--- src/rtl/pipelined_adder_unit_if.sv ---
// Operand/result bus of the multi-cycle adder/subtractor.
//   SW, LoadA, LoadB   operand source and level-sensitive load enables
//   Run, Sub, Accum    start request (edge-detected in the unit), op select, write-back select
//   A, B               operand registers, exported for display
//   Sum, CO, OV        result of the last completed operation
//   Busy, Done         operation in progress / one-cycle completion pulse
interface pipelined_adder_unit_if #(
    parameter int unsigned WIDTH = 16
);
    logic [WIDTH-1:0] SW;
    logic             LoadA;
    logic             LoadB;
    logic             Run;
    logic             Sub;
    logic             Accum;
    logic [WIDTH-1:0] A;
    logic [WIDTH-1:0] B;
    logic [WIDTH-1:0] Sum;
    logic             CO;
    logic             OV;
    logic             Busy;
    logic             Done;

    // Requester side: drives operands and control, observes results.
    modport master (
        output SW, LoadA, LoadB, Run, Sub, Accum,
        input  A, B, Sum, CO, OV, Busy, Done
    );

    // Adder unit side.
    modport slave (
        input  SW, LoadA, LoadB, Run, Sub, Accum,
        output A, B, Sum, CO, OV, Busy, Done
    );
endinterface

--- src/rtl/pipelined_adder_unit.sv ---
// Multi-cycle adder/subtractor: A and B are loaded from SW, a rising edge on
// Run launches A+B or A-B, processed as STAGES carry-chained slices of
// WIDTH/STAGES bits, one slice per clock. Reports Sum, CO and OV, pulses Done,
// and optionally writes Sum back into A (accumulate).
//   Clk    rising-edge clock
//   Reset  asynchronous, active-high; clears all state
//   bus    pipelined_adder_unit_if slave modport (operands, control, results)
module pipelined_adder_unit #(
    parameter int unsigned WIDTH  = 16,
    parameter int unsigned STAGES = 4
) (
    input  logic                   Clk,
    input  logic                   Reset,
    pipelined_adder_unit_if.slave  bus
);

    localparam int unsigned SLW  = WIDTH / STAGES;
    localparam int unsigned SLW1 = SLW + 1;
    localparam int unsigned KW   = (STAGES > 1) ? $clog2(STAGES) : 1;

    typedef enum logic {
        IDLE = 1'b0,
        CALC = 1'b1
    } state_t;

    state_t           state;
    logic             run_q;
    logic             accum_q;
    logic             c;
    logic [KW-1:0]    k;
    logic [WIDTH-1:0] aw;
    logic [WIDTH-1:0] bw;
    logic [WIDTH-1:0] part;

    logic             start;
    logic             last;
    logic [SLW:0]     slice_sum;
    logic [WIDTH-1:0] part_next;
    logic             ov_next;

    assign start = bus.Run && !run_q && !bus.Busy;
    assign last  = (k == KW'(STAGES - 1));

    // Working copies shift right one slice per cycle, so the active slice is
    // always the low SLW bits.
    assign slice_sum = SLW1'(aw[SLW-1:0]) + SLW1'(bw[SLW-1:0]) + SLW1'(c);

    // Completed slices enter at the top; after STAGES shifts the word is whole.
    assign part_next = (part >> SLW) | (WIDTH'(slice_sum[SLW-1:0]) << (WIDTH - SLW));

    // Carry into the MSB is a ^ b ^ s at that bit; XOR with carry out gives OV.
    assign ov_next = aw[SLW-1] ^ bw[SLW-1] ^ slice_sum[SLW-1] ^ slice_sum[SLW];

    // Control FSM, operand registers and slice datapath.
    always_ff @(posedge Clk or posedge Reset) begin
        if (Reset) begin
            state    <= IDLE;
            run_q    <= 1'b0;
            accum_q  <= 1'b0;
            c        <= 1'b0;
            k        <= '0;
            aw       <= '0;
            bw       <= '0;
            part     <= '0;
            bus.A    <= '0;
            bus.B    <= '0;
            bus.Sum  <= '0;
            bus.CO   <= 1'b0;
            bus.OV   <= 1'b0;
            bus.Busy <= 1'b0;
            bus.Done <= 1'b0;
        end else begin
            run_q    <= bus.Run;
            bus.Done <= 1'b0;

            if (!bus.Busy) begin
                if (bus.LoadA) bus.A <= bus.SW;
                if (bus.LoadB) bus.B <= bus.SW;
            end

            case (state)
                IDLE: begin
                    if (start) begin
                        aw       <= bus.A;
                        bw       <= bus.Sub ? ~bus.B : bus.B;
                        c        <= bus.Sub;
                        accum_q  <= bus.Accum;
                        k        <= '0;
                        bus.Busy <= 1'b1;
                        state    <= CALC;
                    end
                end
                CALC: begin
                    aw   <= aw >> SLW;
                    bw   <= bw >> SLW;
                    c    <= slice_sum[SLW];
                    part <= part_next;
                    k    <= k + KW'(1);
                    if (last) begin
                        bus.Sum  <= part_next;
                        bus.CO   <= slice_sum[SLW];
                        bus.OV   <= ov_next;
                        bus.Done <= 1'b1;
                        bus.Busy <= 1'b0;
                        state    <= IDLE;
                        // Write-back overrides any LoadA, which is blocked while Busy.
                        if (accum_q) bus.A <= part_next;
                    end
                end
                default: state <= IDLE;
            endcase
        end
    end

endmodule
--- src/flat_wrapper.sv ---
// flat-port wrapper written by rule: the top's interface ports become plain ports
module pipelined_adder_unit_flat 
#(
    parameter int unsigned WIDTH  = 16,
    parameter int unsigned STAGES = 4
)
  (Clk, Reset, bus_SW, bus_LoadA, bus_LoadB, bus_Run, bus_Sub, bus_Accum, bus_A, bus_B, bus_Sum, bus_CO, bus_OV, bus_Busy, bus_Done);
  pipelined_adder_unit_if #(.WIDTH(WIDTH)) bus_i ();
  input  logic Clk;
  input  logic Reset;
  input wire logic [$bits(bus_i.SW)-1:0] bus_SW;
  input wire logic [$bits(bus_i.LoadA)-1:0] bus_LoadA;
  input wire logic [$bits(bus_i.LoadB)-1:0] bus_LoadB;
  input wire logic [$bits(bus_i.Run)-1:0] bus_Run;
  input wire logic [$bits(bus_i.Sub)-1:0] bus_Sub;
  input wire logic [$bits(bus_i.Accum)-1:0] bus_Accum;
  output wire logic [$bits(bus_i.A)-1:0] bus_A;
  output wire logic [$bits(bus_i.B)-1:0] bus_B;
  output wire logic [$bits(bus_i.Sum)-1:0] bus_Sum;
  output wire logic [$bits(bus_i.CO)-1:0] bus_CO;
  output wire logic [$bits(bus_i.OV)-1:0] bus_OV;
  output wire logic [$bits(bus_i.Busy)-1:0] bus_Busy;
  output wire logic [$bits(bus_i.Done)-1:0] bus_Done;
  assign bus_i.SW = bus_SW;
  assign bus_i.LoadA = bus_LoadA;
  assign bus_i.LoadB = bus_LoadB;
  assign bus_i.Run = bus_Run;
  assign bus_i.Sub = bus_Sub;
  assign bus_i.Accum = bus_Accum;
  assign bus_A = bus_i.A;
  assign bus_B = bus_i.B;
  assign bus_Sum = bus_i.Sum;
  assign bus_CO = bus_i.CO;
  assign bus_OV = bus_i.OV;
  assign bus_Busy = bus_i.Busy;
  assign bus_Done = bus_i.Done;
  pipelined_adder_unit #(.WIDTH(WIDTH), .STAGES(STAGES)) u_core (.Clk(Clk), .Reset(Reset), .bus(bus_i));
endmodule
--- config.mk ---
export PLATFORM = ihp-sg13g2
export DESIGN_NAME = pipelined_adder_unit_flat
export DESIGN_NICKNAME = d
export VERILOG_FILES = /design/src/rtl/pipelined_adder_unit_if.sv /design/src/rtl/pipelined_adder_unit.sv /design/src/flat_wrapper.sv
export SDC_FILE = /design/constraint.sdc
export NUM_CORES = 1
export LEC_CHECK = 0
export BUFFER_PORTS_ARGS = -buffer_cell sg13g2_buf_2
export CAP_MARGIN = 0
export CORE_MARGIN = 17
export CORE_UTILIZATION = 60
export CTS_CLUSTER_DIAMETER = 30
export CTS_CLUSTER_SIZE = 7
export DETAILED_ROUTE_END_ITERATION = 10
export GPL_TIMING_DRIVEN = 0
export PLACE_DENSITY = 0.85
export SETUP_SLACK_MARGIN = 0.2
export SYNTH_ARGS = -nofsm -noshare
export SYNTH_HDL_FRONTEND = slang
export SYNTH_SLANG_ARGS = --single-unit
--- constraint.sdc ---
create_clock -name Clk -period 5.42 [get_ports Clk]
set_input_delay 1.626 -clock Clk [delete_from_list [all_inputs] [get_ports Clk]]
set_output_delay 1.626 -clock Clk [all_outputs]
set_load 0.1 [all_outputs]
==> flow_metrics.env, run 1 <==
export IMPL_p_total_mw=3.58
export IMPL_rows=31
export IMPL_synth_seq_cells=102
export IMPL_ant_nets=0
export IMPL_cts_tree="done"
export IMPL_synth_distinct_cells=31
export IMPL_p_leak_nw=322
export IMPL_critPathLaunchType="primary input"
export IMPL_timing_rr_end="u_core.bw[14]"
export IMPL_failed_checks="fanout limit"
export IMPL_critPathCaptureType="flop"
export IMPL_cts_resized=0
export IMPL_path_cells="buf_2 -> and2_1 -> buf_2 -> buf_8 -> buf_1 -> buf_4 -> buf_1 -> nor2_1 -> nor3_1"
export IMPL_holdPathEnd="u_core.bus.Sum[13]"
export IMPL_n_tap_cell=0
export IMPL_tightest_slew_ns=0.563
export IMPL_hold_ws_ns=0.286
export IMPL_setup_viol=0
export IMPL_cp_arrival_ns=2.80
export IMPL_drt_total_wl_um=18100
export IMPL_cp_slowest_cell="buf_1"
export IMPL_cts_hold_buf=0
export IMPL_via_per_inst=6.55
export IMPL_clock_skew_ns=0.00429
export IMPL_die_w_um=156
export IMPL_synth_area_sq_um=8960
export IMPL_powerDensity_nw_per_um2=347
export IMPL_start_util_pct=62.7
export IMPL_cts_setup_buffers=0
export IMPL_overflow=0
export IMPL_r2r_start="u_core.bus.Busy"
export IMPL_rsz0062_at_grt="no"
export IMPL_synthTopCellsByArea="dfrbpq_1 (56%), mux2_1 (23%), xor2_1 (2.9%)"
export IMPL_grt_pass1_wl_um=27300
export IMPL_synth_warnings=1
export IMPL_maxCapViolations=0
export IMPL_timing_worst_setup_path_type="primary input to flop"
export IMPL_synthCells=401
export IMPL_yosysTopAreaCell="dfrbpq_1"
export IMPL_drv_fanout=1
export IMPL_path_delay_family="buffers and inverters"
export IMPL_path_max_fanout=8
export IMPL_status="finished with violations"
export IMPL_wl_per_cell_um=33.6
export IMPL_clkTransAtPathRegs_ns=0.04
export IMPL_ir_worst_vdd_mv=3.99
export IMPL_dieArea_sq_um=24400
export IMPL_firstDrtPassIters=5
export IMPL_numPlacedInstances=511
export IMPL_cts_root_buf="buf_4"
export IMPL_yosysSeqAreaShare_pct=55.7
export IMPL_synth_net_count=424
export IMPL_route_metal4_wl_um=729
export IMPL_drtIter0Drc=325
export IMPL_crit_buf_inv=6
export IMPL_gp_congestion=0.506
export IMPL_r2r_setup_slack_ns=3.79
export IMPL_clock_latency_ns=0.34
export IMPL_synth_compound_area_share_pct=4.27
export IMPL_layout_drive_gt1_share_pct=21.4
export IMPL_synth_comb_area_leader="multiplexers"
export IMPL_cts_buffers=17
export IMPL_metal3_length_um=7810
export IMPL_slew_limit_headroom_pct=77.5
export IMPL_pin_count=75
export IMPL_antenna_cells=0
export IMPL_finalSetupTns_ns=0
export IMPL_chipHeight_um=156
export IMPL_worst_path_largest_cell_delay_ns=0.22
export IMPL_drc=0
export IMPL_h_tree_depth=4
export IMPL_wirelength_metal2_um=9490
export IMPL_final_cells=538
export IMPL_hold_viol=0
export IMPL_hp_start="u_core.bus.Sum[13]"
export IMPL_track_usage_pct=10.3
export IMPL_dp_hpwl_um=13800
export IMPL_avgSynthCellArea_sq_um=22.4
export IMPL_clockBufferDepth=2
export IMPL_post_route_period_util_pct=47.9
export IMPL_synth_top_cell_area_share_pct=55.7
export IMPL_holdCritPathClass="flop to flop"
export IMPL_crit_required_ns=5.62
export IMPL_post_route_min_period_ns=2.59
export IMPL_synth_simple_area_share_pct=8.77
export IMPL_max_freq_mhz=385
export IMPL_synth_xor_area_share_pct=3.72
export IMPL_portBuffers=73
export IMPL_area_growth_pct=15.4
export IMPL_num_vias=3526
export IMPL_antenna_found_initial=0
export IMPL_path_depth=9
export IMPL_worstHoldPathCells=2
export IMPL_fin_nets=553
export IMPL_reg2reg_depth=9
export IMPL_grt_start_max_net_pins=17
export IMPL_maxSlewViolCount=0
export IMPL_muxShareOfSynthArea_pct=22.7
export IMPL_core_sq_um=14300
export IMPL_cts_num_sinks=102
export IMPL_grt_pass1_vias=3651
==> cell usage after synthesis <==
library cell and count:
and2_1 6, dfrbpq_1 102, buf_1 9, or3_1 5
inv_1 5, nor2_1 16, nand2_1 28, nand2_2 1
buf_16 1, and4_1 2, a221oi_1 4, and3_1 3
nor3_1 5, a21o_1 4, buf_8 4, a21oi_1 12
mux2_1 112, nand3_1 10, or4_1 2, xor2_1 18
or2_1 2, buf_2 10, nor2b_1 3, xnor2_1 5
nand2b_1 3, o21ai_1 17, nand4_1 2, nor2_2 1
buf_4 7, a22oi_1 1, inv_2 1
==> cell families after synthesis <==
group / after synthesis
xor gates and xnor gates: 23
and+or+nand+nor: 89
AOI/OAI and AO/OA: 38
buffers and inverters: 37
muxes: 112
DFF: 102
==> worst max-delay path by stage <==
| stage | start | to | slack (ns) |
|---|---|---|---|
| 6_report | bus_Run | u_core.bw[14] | 2.83 |
| 4_1_cts | bus_Run | u_core.bw[14] | 2.85 |
| 2_1_floorplan | Reset | u_core.accum_q | 1.83 |
| 3_5_place_dp | bus_Run | u_core.bw[14] | 2.52 |
| 3_3_place_gp | Reset | u_core.bus.Sum[14] | 1.18 |
| 5_1_grt | bus_Run | u_core.bw[14] | 2.78 |
==> metal layers <==
layer	track usage, %	part of all wire (%)	vias up
Metal5	0	0.20	-
Metal4	0.168	4.0	6
Metal3	15.8	43	119
Metal2	26.2	53	1648
Metal1	-	-	1753
==> worst reg2reg max path, stage delays in order (launching register included) <==
cell and delay [ns]:
dfrbpq_1 0.26, nor2_2 0.12, and2_1 0.11, buf_2 0.11, buf_8 0.09, buf_1 0.22, buf_4 0.18, buf_1 0.20
nor2_1 0.09, nor3_1 0.11
==> registers in the layout (all words and copies together) (netlist names), 2 cells and up <==
register,cells
u_core.aw,16
u_core.bus.Sum,16
u_core.bus.A,16
u_core.part,12
u_core.bus.B,16
u_core.bw,16
u_core.k,2
==> metrics by stage <==
step	setup slack [ns]	instance area [sq um]	utilization, %
5_1_grt	2.78	10300	72.4
3_5_place_dp	2.52	9890	69.3
6_report	2.83	10300	72.4
2_1_floorplan	1.83	8960	-
3_3_place_gp	1.18	9630	67.4
4_1_cts	2.85	10300	72.4
==> cell usage in the layout, fill, tap and decap left out, types with 2 or more instances in the layout <==
cell	instances
o21ai_1	17
and4_1	2
buf_8	20
xnor2_1	5
a21o_1	4
nand2b_1	3
and2_1	6
nand3_1	10
nand2_1	28
mux2_1	112
buf_4	8
and3_1	3
nor3_1	5
nor2_1	16
buf_2	83
dfrbpq_1	102
a221oi_1	4
or2_1	2
buf_1	46
or3_1	5
or4_1	2
nor2b_1	3
inv_1	15
a21oi_1	12
nand4_1	2
xor2_1	18
==> area by class of cell <==
cell class                 count  area [sq um]
multi-input combinational    262          3530
timing repair buffer         110           931
inverter                       6          34.5
fill                         602          3950
sequential                   102          5000
clock inverter                10          54.4
buffer                        31           397
clock buffer                  17           392
==> report_power, final <==
| group | internal [mW] | total [mW] | switching, mW |
|---|---|---|---|
| Sequential | 1.46 | 1.64 | 0.172 |
| Combinational | 0.534 | 1.53 | 0.998 |
| Clock | 0.229 | 0.417 | 0.188 |
No activity file was read; power rests on OpenSTA's default activity.
==> run 2, diff against run 1 <==
Settings changed: CORE_UTILIZATION 60 to 52, PLACE_DENSITY 0.85 to 0.78.
Clock period 5.42 ns to 2.15 ns, I/O delays scaled along.
==> run 2 against run 1 <==
  * The run still ends with fanout limit unresolved
  * Hold slack improved by 0.0015 ns
  * Sequential power increased to 2.5 times the previous value
  * Die area increased by 12%
==> flow_metrics.env, run 2 (synthesized netlist as in run 1, its figures left out) <==
export IMPL_status="finished with violations"
export IMPL_failed_checks="fanout limit"
export IMPL_r2r_setup_slack_ns=0.59
export IMPL_setup_viol=0
export IMPL_path_max_fanout=8
export IMPL_cts_tree="done"
export IMPL_clock_skew_ns=0.00567
export IMPL_hp_start="u_core.bus.Sum[14]"
export IMPL_r2r_start="u_core.bus.Busy"
export IMPL_chipHeight_um=165
export IMPL_slew_limit_headroom_pct=81.6
export IMPL_layout_drive_gt1_share_pct=21.5
export IMPL_core_sq_um=16800
export IMPL_gp_congestion=0.501
export IMPL_overflow=0
export IMPL_drt_total_wl_um=17400
export IMPL_dp_hpwl_um=13800
export IMPL_powerDensity_nw_per_um2=869
export IMPL_fin_nets=554
export IMPL_maxCapViolations=0
export IMPL_reg2reg_depth=9
export IMPL_pin_count=75
export IMPL_timing_worst_setup_path_type="primary input to flop"
export IMPL_critPathCaptureType="flop"
export IMPL_switchingPower_mw=3.38
export IMPL_cts_root_buf="buf_4"
export IMPL_rsz0062_at_grt="no"
export IMPL_drv_fanout=1
export IMPL_cts_hold_buf=0
export IMPL_drc=0
export IMPL_maxSlewViolCount=0
export IMPL_holdCritPathClass="flop to flop"
export IMPL_layout_common_cells="mux2_1 (112), dfrbpq_1 (102), buf_2 (83)"
export IMPL_n_tap_cell=0
export IMPL_pwr_share_seq_pct=45.9
export IMPL_cts_buffers=17
export IMPL_p_total_mw=8.99
export IMPL_num_vias=3412
export IMPL_ff_latch_area_sq_um=5000
export IMPL_via_per_inst=6.33
export IMPL_power_frac_clock_pct=11.6
export IMPL_comb_power_share_pct=42.6
export IMPL_critPathLaunchType="primary input"
export IMPL_firstDrtPassIters=4
export IMPL_tightest_slew_ns=0.462
export IMPL_track_usage_pct=9.12
export IMPL_p_int_mw=5.61
export IMPL_portBuffers=73
export IMPL_grt_pass1_vias=3620
export IMPL_cts_setup_buffers=0
export IMPL_antenna_found_initial=0
export IMPL_ant_nets=0
export IMPL_grt_pass1_wl_um=26800
export IMPL_ir_worst_vdd_mv=5.03
export IMPL_rows=34
export IMPL_timing_rr_end="u_core.bw[12]"
export IMPL_h_tree_depth=4
export IMPL_mostFrequentLayoutCell="mux2_1"
export IMPL_start_util_pct=53.4
export IMPL_clkTransAtPathRegs_ns=0.04
export IMPL_antenna_cells=0
export IMPL_crit_required_ns=2.35
export IMPL_area_growth_pct=15.5
export IMPL_clock_latency_ns=0.34
export IMPL_wl_per_cell_um=32.4
export IMPL_finalSetupTns_ns=0
export IMPL_cts_resized=0
export IMPL_p_leak_nw=472
export IMPL_die_w_um=165
export IMPL_clockBufferDepth=2
export IMPL_cts_num_sinks=102
export IMPL_multi_input_area_sq_um=3530
export IMPL_post_route_min_period_ns=1.58
export IMPL_worstHoldPathCells=2
export IMPL_fill_cells=833
export IMPL_drtIter0Drc=173
export IMPL_grt_start_max_net_pins=17
export IMPL_post_route_period_util_pct=73.3
export IMPL_p_sw_share_pct=37.6
export IMPL_dieArea_sq_um=27300
export IMPL_hold_viol=0
export IMPL_cp_arrival_ns=1.77
export IMPL_holdPathEnd="u_core.bus.Sum[14]"
export IMPL_max_freq_mhz=635
==> run 2: cell count changes in the layout (fill, tap and decap cells not counted) <==
cell	previous run	this run
inv_2	1	2
buf_1	46	47
inv_1	15	14
==> run 2: how the worst max path moves through the flow <==
| stage | startpoint | endpoint | slack [ns] | cells past startpoint |
|---|---|---|---|---|
| final | bus_Run | u_core.bw[12] | 0.57 | 9 |
| after global routing | u_core.bus.Busy | u_core.bw[12] | 0.43 | 9 |
| after CTS | bus_Run | u_core.bw[12] | 0.58 | 9 |
| after detailed placement | bus_Run | u_core.bw[14] | 0.25 | 9 |
| after global placement | Reset | u_core.bus.Sum[4] | 0.004 | 2 |
| after floorplan | Reset | u_core.accum_q | 0.40 | 1 |
==> run 2: layout make-up <==
type	instances	share of cell area, %
plain buffers	31	3.84
multi-input cells	262	34.2
clock buffers	17	3.79
repair buffers	111	9.06
flip-flops and latches	102	48.3
inverters	6	0.351
clock inverters	10	0.526
==> run 2: stage by stage <==
step           utilization (%)  cell area, sq um  hold WS [ns]  std cells  setup slack (ns)
6_report                  61.7             10300         0.287        539             0.575
5_1_grt                   61.7             10300         0.316        539             0.430
4_1_cts                   61.7             10300         0.293        539             0.583
3_5_place_dp              59.0              9900         0.282        512             0.246
3_3_place_gp              57.4              9630         0.275        474           0.00358
2_1_floorplan                -              8960         0.267        401             0.405
==> run 2: power groups by stage <==
stage / Clock, mW / Combinational, mW / Sequential (mW)
final: 1.04 / 3.83 / 4.12
after global routing: 1.13 / 4.04 / 4.21
after CTS: 1.06 / 3.84 / 4.13
after detailed placement: 0 / 3.83 / 4.16
after global placement: 0 / 3.71 / 4.14
after floorplan: 0 / 1.53 / 5.56
==> run 2: metal layers <==
layer   global-route usage, %  up-vias  routed length (um)
Metal1                      -     1759                   -
Metal2                   23.3     1574                9320
Metal3                   14.0       77                7680
Metal4                  0.270        2                 443
Metal5                      0        -                   0
==> run 2: critical path, cell delays in order <==
cell	delay, ns
buf_2	0.07
and2_1	0.09
buf_2	0.11
buf_8	0.09
buf_1	0.21
buf_4	0.17
buf_1	0.18
nor2_1	0.08
nor3_1	0.13
==> run 3, diff against run 2 <==
Settings changed: ABC_AREA set to 1, CORE_UTILIZATION 52 to 56, PLACE_DENSITY 0.78 to 0.81.
Clock period 2.15 ns to 1.5 ns, I/O delays scaled along.
==> run 3 against run 2 <==
  * The run still ends with fanout limit unresolved
  * Cell count is 19% higher
  * Global-route usage is 1.5 points higher
  * Non-clock buffer count is 7 higher
  * Setup slack worse by 0.32 ns
  * Sequential share of layout area is 2.3 points higher
  * Largest cell class unchanged
==> flow_metrics.env, run 3 <==
export IMPL_synth_area_sq_um=8260
export IMPL_synth_net_count=512
export IMPL_failed_checks="fanout limit"
export IMPL_crit_required_ns=1.05
export IMPL_post_route_period_util_pct=82.9
export IMPL_yosysTopAreaCell="dfrbpq_1"
export IMPL_layout_common_cells="nand2_1 (128), dfrbpq_1 (100), buf_2 (76)"
export IMPL_clock_skew_ns=0.00360
export IMPL_layout_drive_gt1_share_pct=19.1
export IMPL_dp_hpwl_um=14400
export IMPL_r2r_start="u_core.state"
export IMPL_maxCapViolations=0
export IMPL_antenna_found_initial=0
export IMPL_via_per_inst=6.21
export IMPL_grt_pass1_vias=3907
export IMPL_crit_start="u_core.bus.A[8]"
export IMPL_firstDrtPassIters=4
export IMPL_maxSlewViolCount=0
export IMPL_worst_path_largest_cell_delay_ns=0.24
export IMPL_cp_arrival_ns=0.79
export IMPL_start_util_pct=58.3
export IMPL_grt_pass1_wl_um=28200
export IMPL_clockBufferDepth=2
export IMPL_synth_common_cells="nand2_1 (130), dfrbpq_1 (102), o21ai_1 (49), inv_1 (47), nand3_1 (33)"
export IMPL_drc=0
export IMPL_hp_start="bus_Run"
export IMPL_die_w_um=155
export IMPL_dieArea_sq_um=24200
export IMPL_fin_nets=655
export IMPL_cts_root_buf="buf_4"
export IMPL_gp_congestion=0.519
export IMPL_path_delay_family="buffers and inverters"
export IMPL_synth_top_cell_area_share_pct=60.5
export IMPL_chipHeight_um=155
export IMPL_synth_distinct_cells=21
export IMPL_track_usage_pct=10.7
export IMPL_rows=31
export IMPL_multi_input_area_sq_um=2740
export IMPL_synthCells=489
export IMPL_powerDensity_nw_per_um2=1250
export IMPL_utilization_pct=69.7
export IMPL_drtIter0Drc=291
export IMPL_post_route_min_period_ns=1.24
export IMPL_synth_most_common_cell="nand2_1"
export IMPL_mostFrequentLayoutCell="nand2_1"
export IMPL_yosysSeqAreaShare_pct=60.5
export IMPL_grt_start_max_net_pins=17
export IMPL_wl_per_cell_um=29.2
export IMPL_clock_latency_ns=0.34
export IMPL_core_sq_um=14200
export IMPL_clkTransAtPathRegs_ns=0.04
export IMPL_n_tap_cell=0
export IMPL_slew_limit_headroom_pct=89.4
export IMPL_cts_num_sinks=102
export IMPL_r2r_setup_slack_ns=0.26
export IMPL_cts_buffers=17
export IMPL_fill_cells=660
export IMPL_critPathLaunchType="flop"
export IMPL_drt_total_wl_um=18700
export IMPL_tightest_slew_ns=0.266
export IMPL_status="finished with violations"
export IMPL_timing_worst_setup_path_type="flop to output pin"
export IMPL_max_freq_mhz=805
export IMPL_portBuffers=73
export IMPL_synth_seq_cells=102
export IMPL_pin_count=75
export IMPL_ys_flop_type="dfrbpq_1"
export IMPL_cts_hold_buf=0
export IMPL_cts_tree="done"
export IMPL_synth_warnings=1
export IMPL_antenna_cells=0
export IMPL_finalSetupTns_ns=0
export IMPL_hold_viol=0
export IMPL_area_growth_pct=19.6
export IMPL_path_cells="buf_2"
export IMPL_p_leak_nw=333
export IMPL_overflow=0
export IMPL_num_vias=3975
export IMPL_setup_viol=0
export IMPL_h_tree_depth=4
export IMPL_ant_nets=0
export IMPL_critPathCaptureType="output pin"
export IMPL_avgSynthCellArea_sq_um=16.9
export IMPL_ff_latch_area_sq_um=5000
export IMPL_holdCritPathClass="primary input to flop"
export IMPL_cp_slowest_cell="buf_2"
export IMPL_path_max_fanout=3
export IMPL_synthTopCellsByArea="dfrbpq_1 (60%), nand2_1 (11%), o21ai_1 (5.4%)"
export IMPL_crit_buf_inv=1
export IMPL_ir_worst_vdd_mv=51.0
export IMPL_drv_fanout=1
export IMPL_rsz0062_at_grt="no"
==> run 3: final timing paths <==
path                            cells past startpoint                  to
worst max-delay path                                1            bus_A[8]
worst min-delay path                                1        u_core.run_q
worst max register to register                     12     u_core.bus.A[7]
worst min register to register                      2      u_core.part[5]
max in group asynchronous                           5       u_core.aw[10]
min in group asynchronous                           3  u_core.bus.Sum[15]
==> run 3: final cells by class <==
| cell class | instances | area share, % |
|---|---|---|
| plain buffers | 25 | 2.46 |
| clock buffers | 17 | 3.97 |
| clock inverters | 10 | 0.551 |
| inverters | 51 | 3.05 |
| multi-input cells | 311 | 27.7 |
| flip-flops and latches | 102 | 50.6 |
| repair buffers | 124 | 11.6 |
==> run 3: what timing repair did <==
item,in CTS,in global routing
gates resized for setup,9,22
pin swaps,1,5
hold endpoints to repair,0,0
setup buffers,1,8
setup endpoints to repair,30,56
==> run 3: where the power goes <==
group | switching (mW) | total [mW] | internal [mW]
registers | 0.572 | 5.89 | 5.32
clock network | 0.673 | 1.50 | 0.825
logic | 3.74 | 4.99 | 1.26
total | 4.98 | 12.4 | 7.40
==> run 3: stage by stage <==
step | hold WS (ns) | cell area, sq um | std cells | worst slack, ns | power [mW]
3_5_place_dp | 0.278 | 9230 | 604 | -0.0489 | 10.7
2_1_floorplan | 0.268 | 8270 | 489 | 0.264 | 9.35
6_report | 0.212 | 9880 | 640 | 0.257 | 12.4
4_1_cts | 0.202 | 9730 | 632 | 0.186 | 12.2
5_1_grt | 0.183 | 9880 | 640 | 0.202 | 12.9
3_3_place_gp | 0.273 | 8930 | 562 | 0.118 | 10.4
==> run 3: logic make-up after synthesis <==
family	share of synthesized area, %
multiplexers	0.879
XOR/XNOR	3.69
AO/OA/AOI/OAI	9.66
buffers and inverters	6.48
AND/OR/NAND/NOR	18.8
flip-flops	60.5
==> run 3: layer usage <==
metal / GRT usage (%) / wire length, um / share of wire (%)
Metal5: 0.133 / 43 / 0.23
Metal4: 0.811 / 1170 / 6.3
Metal3: 15.3 / 7620 / 41
Metal2: 27.9 / 9860 / 53
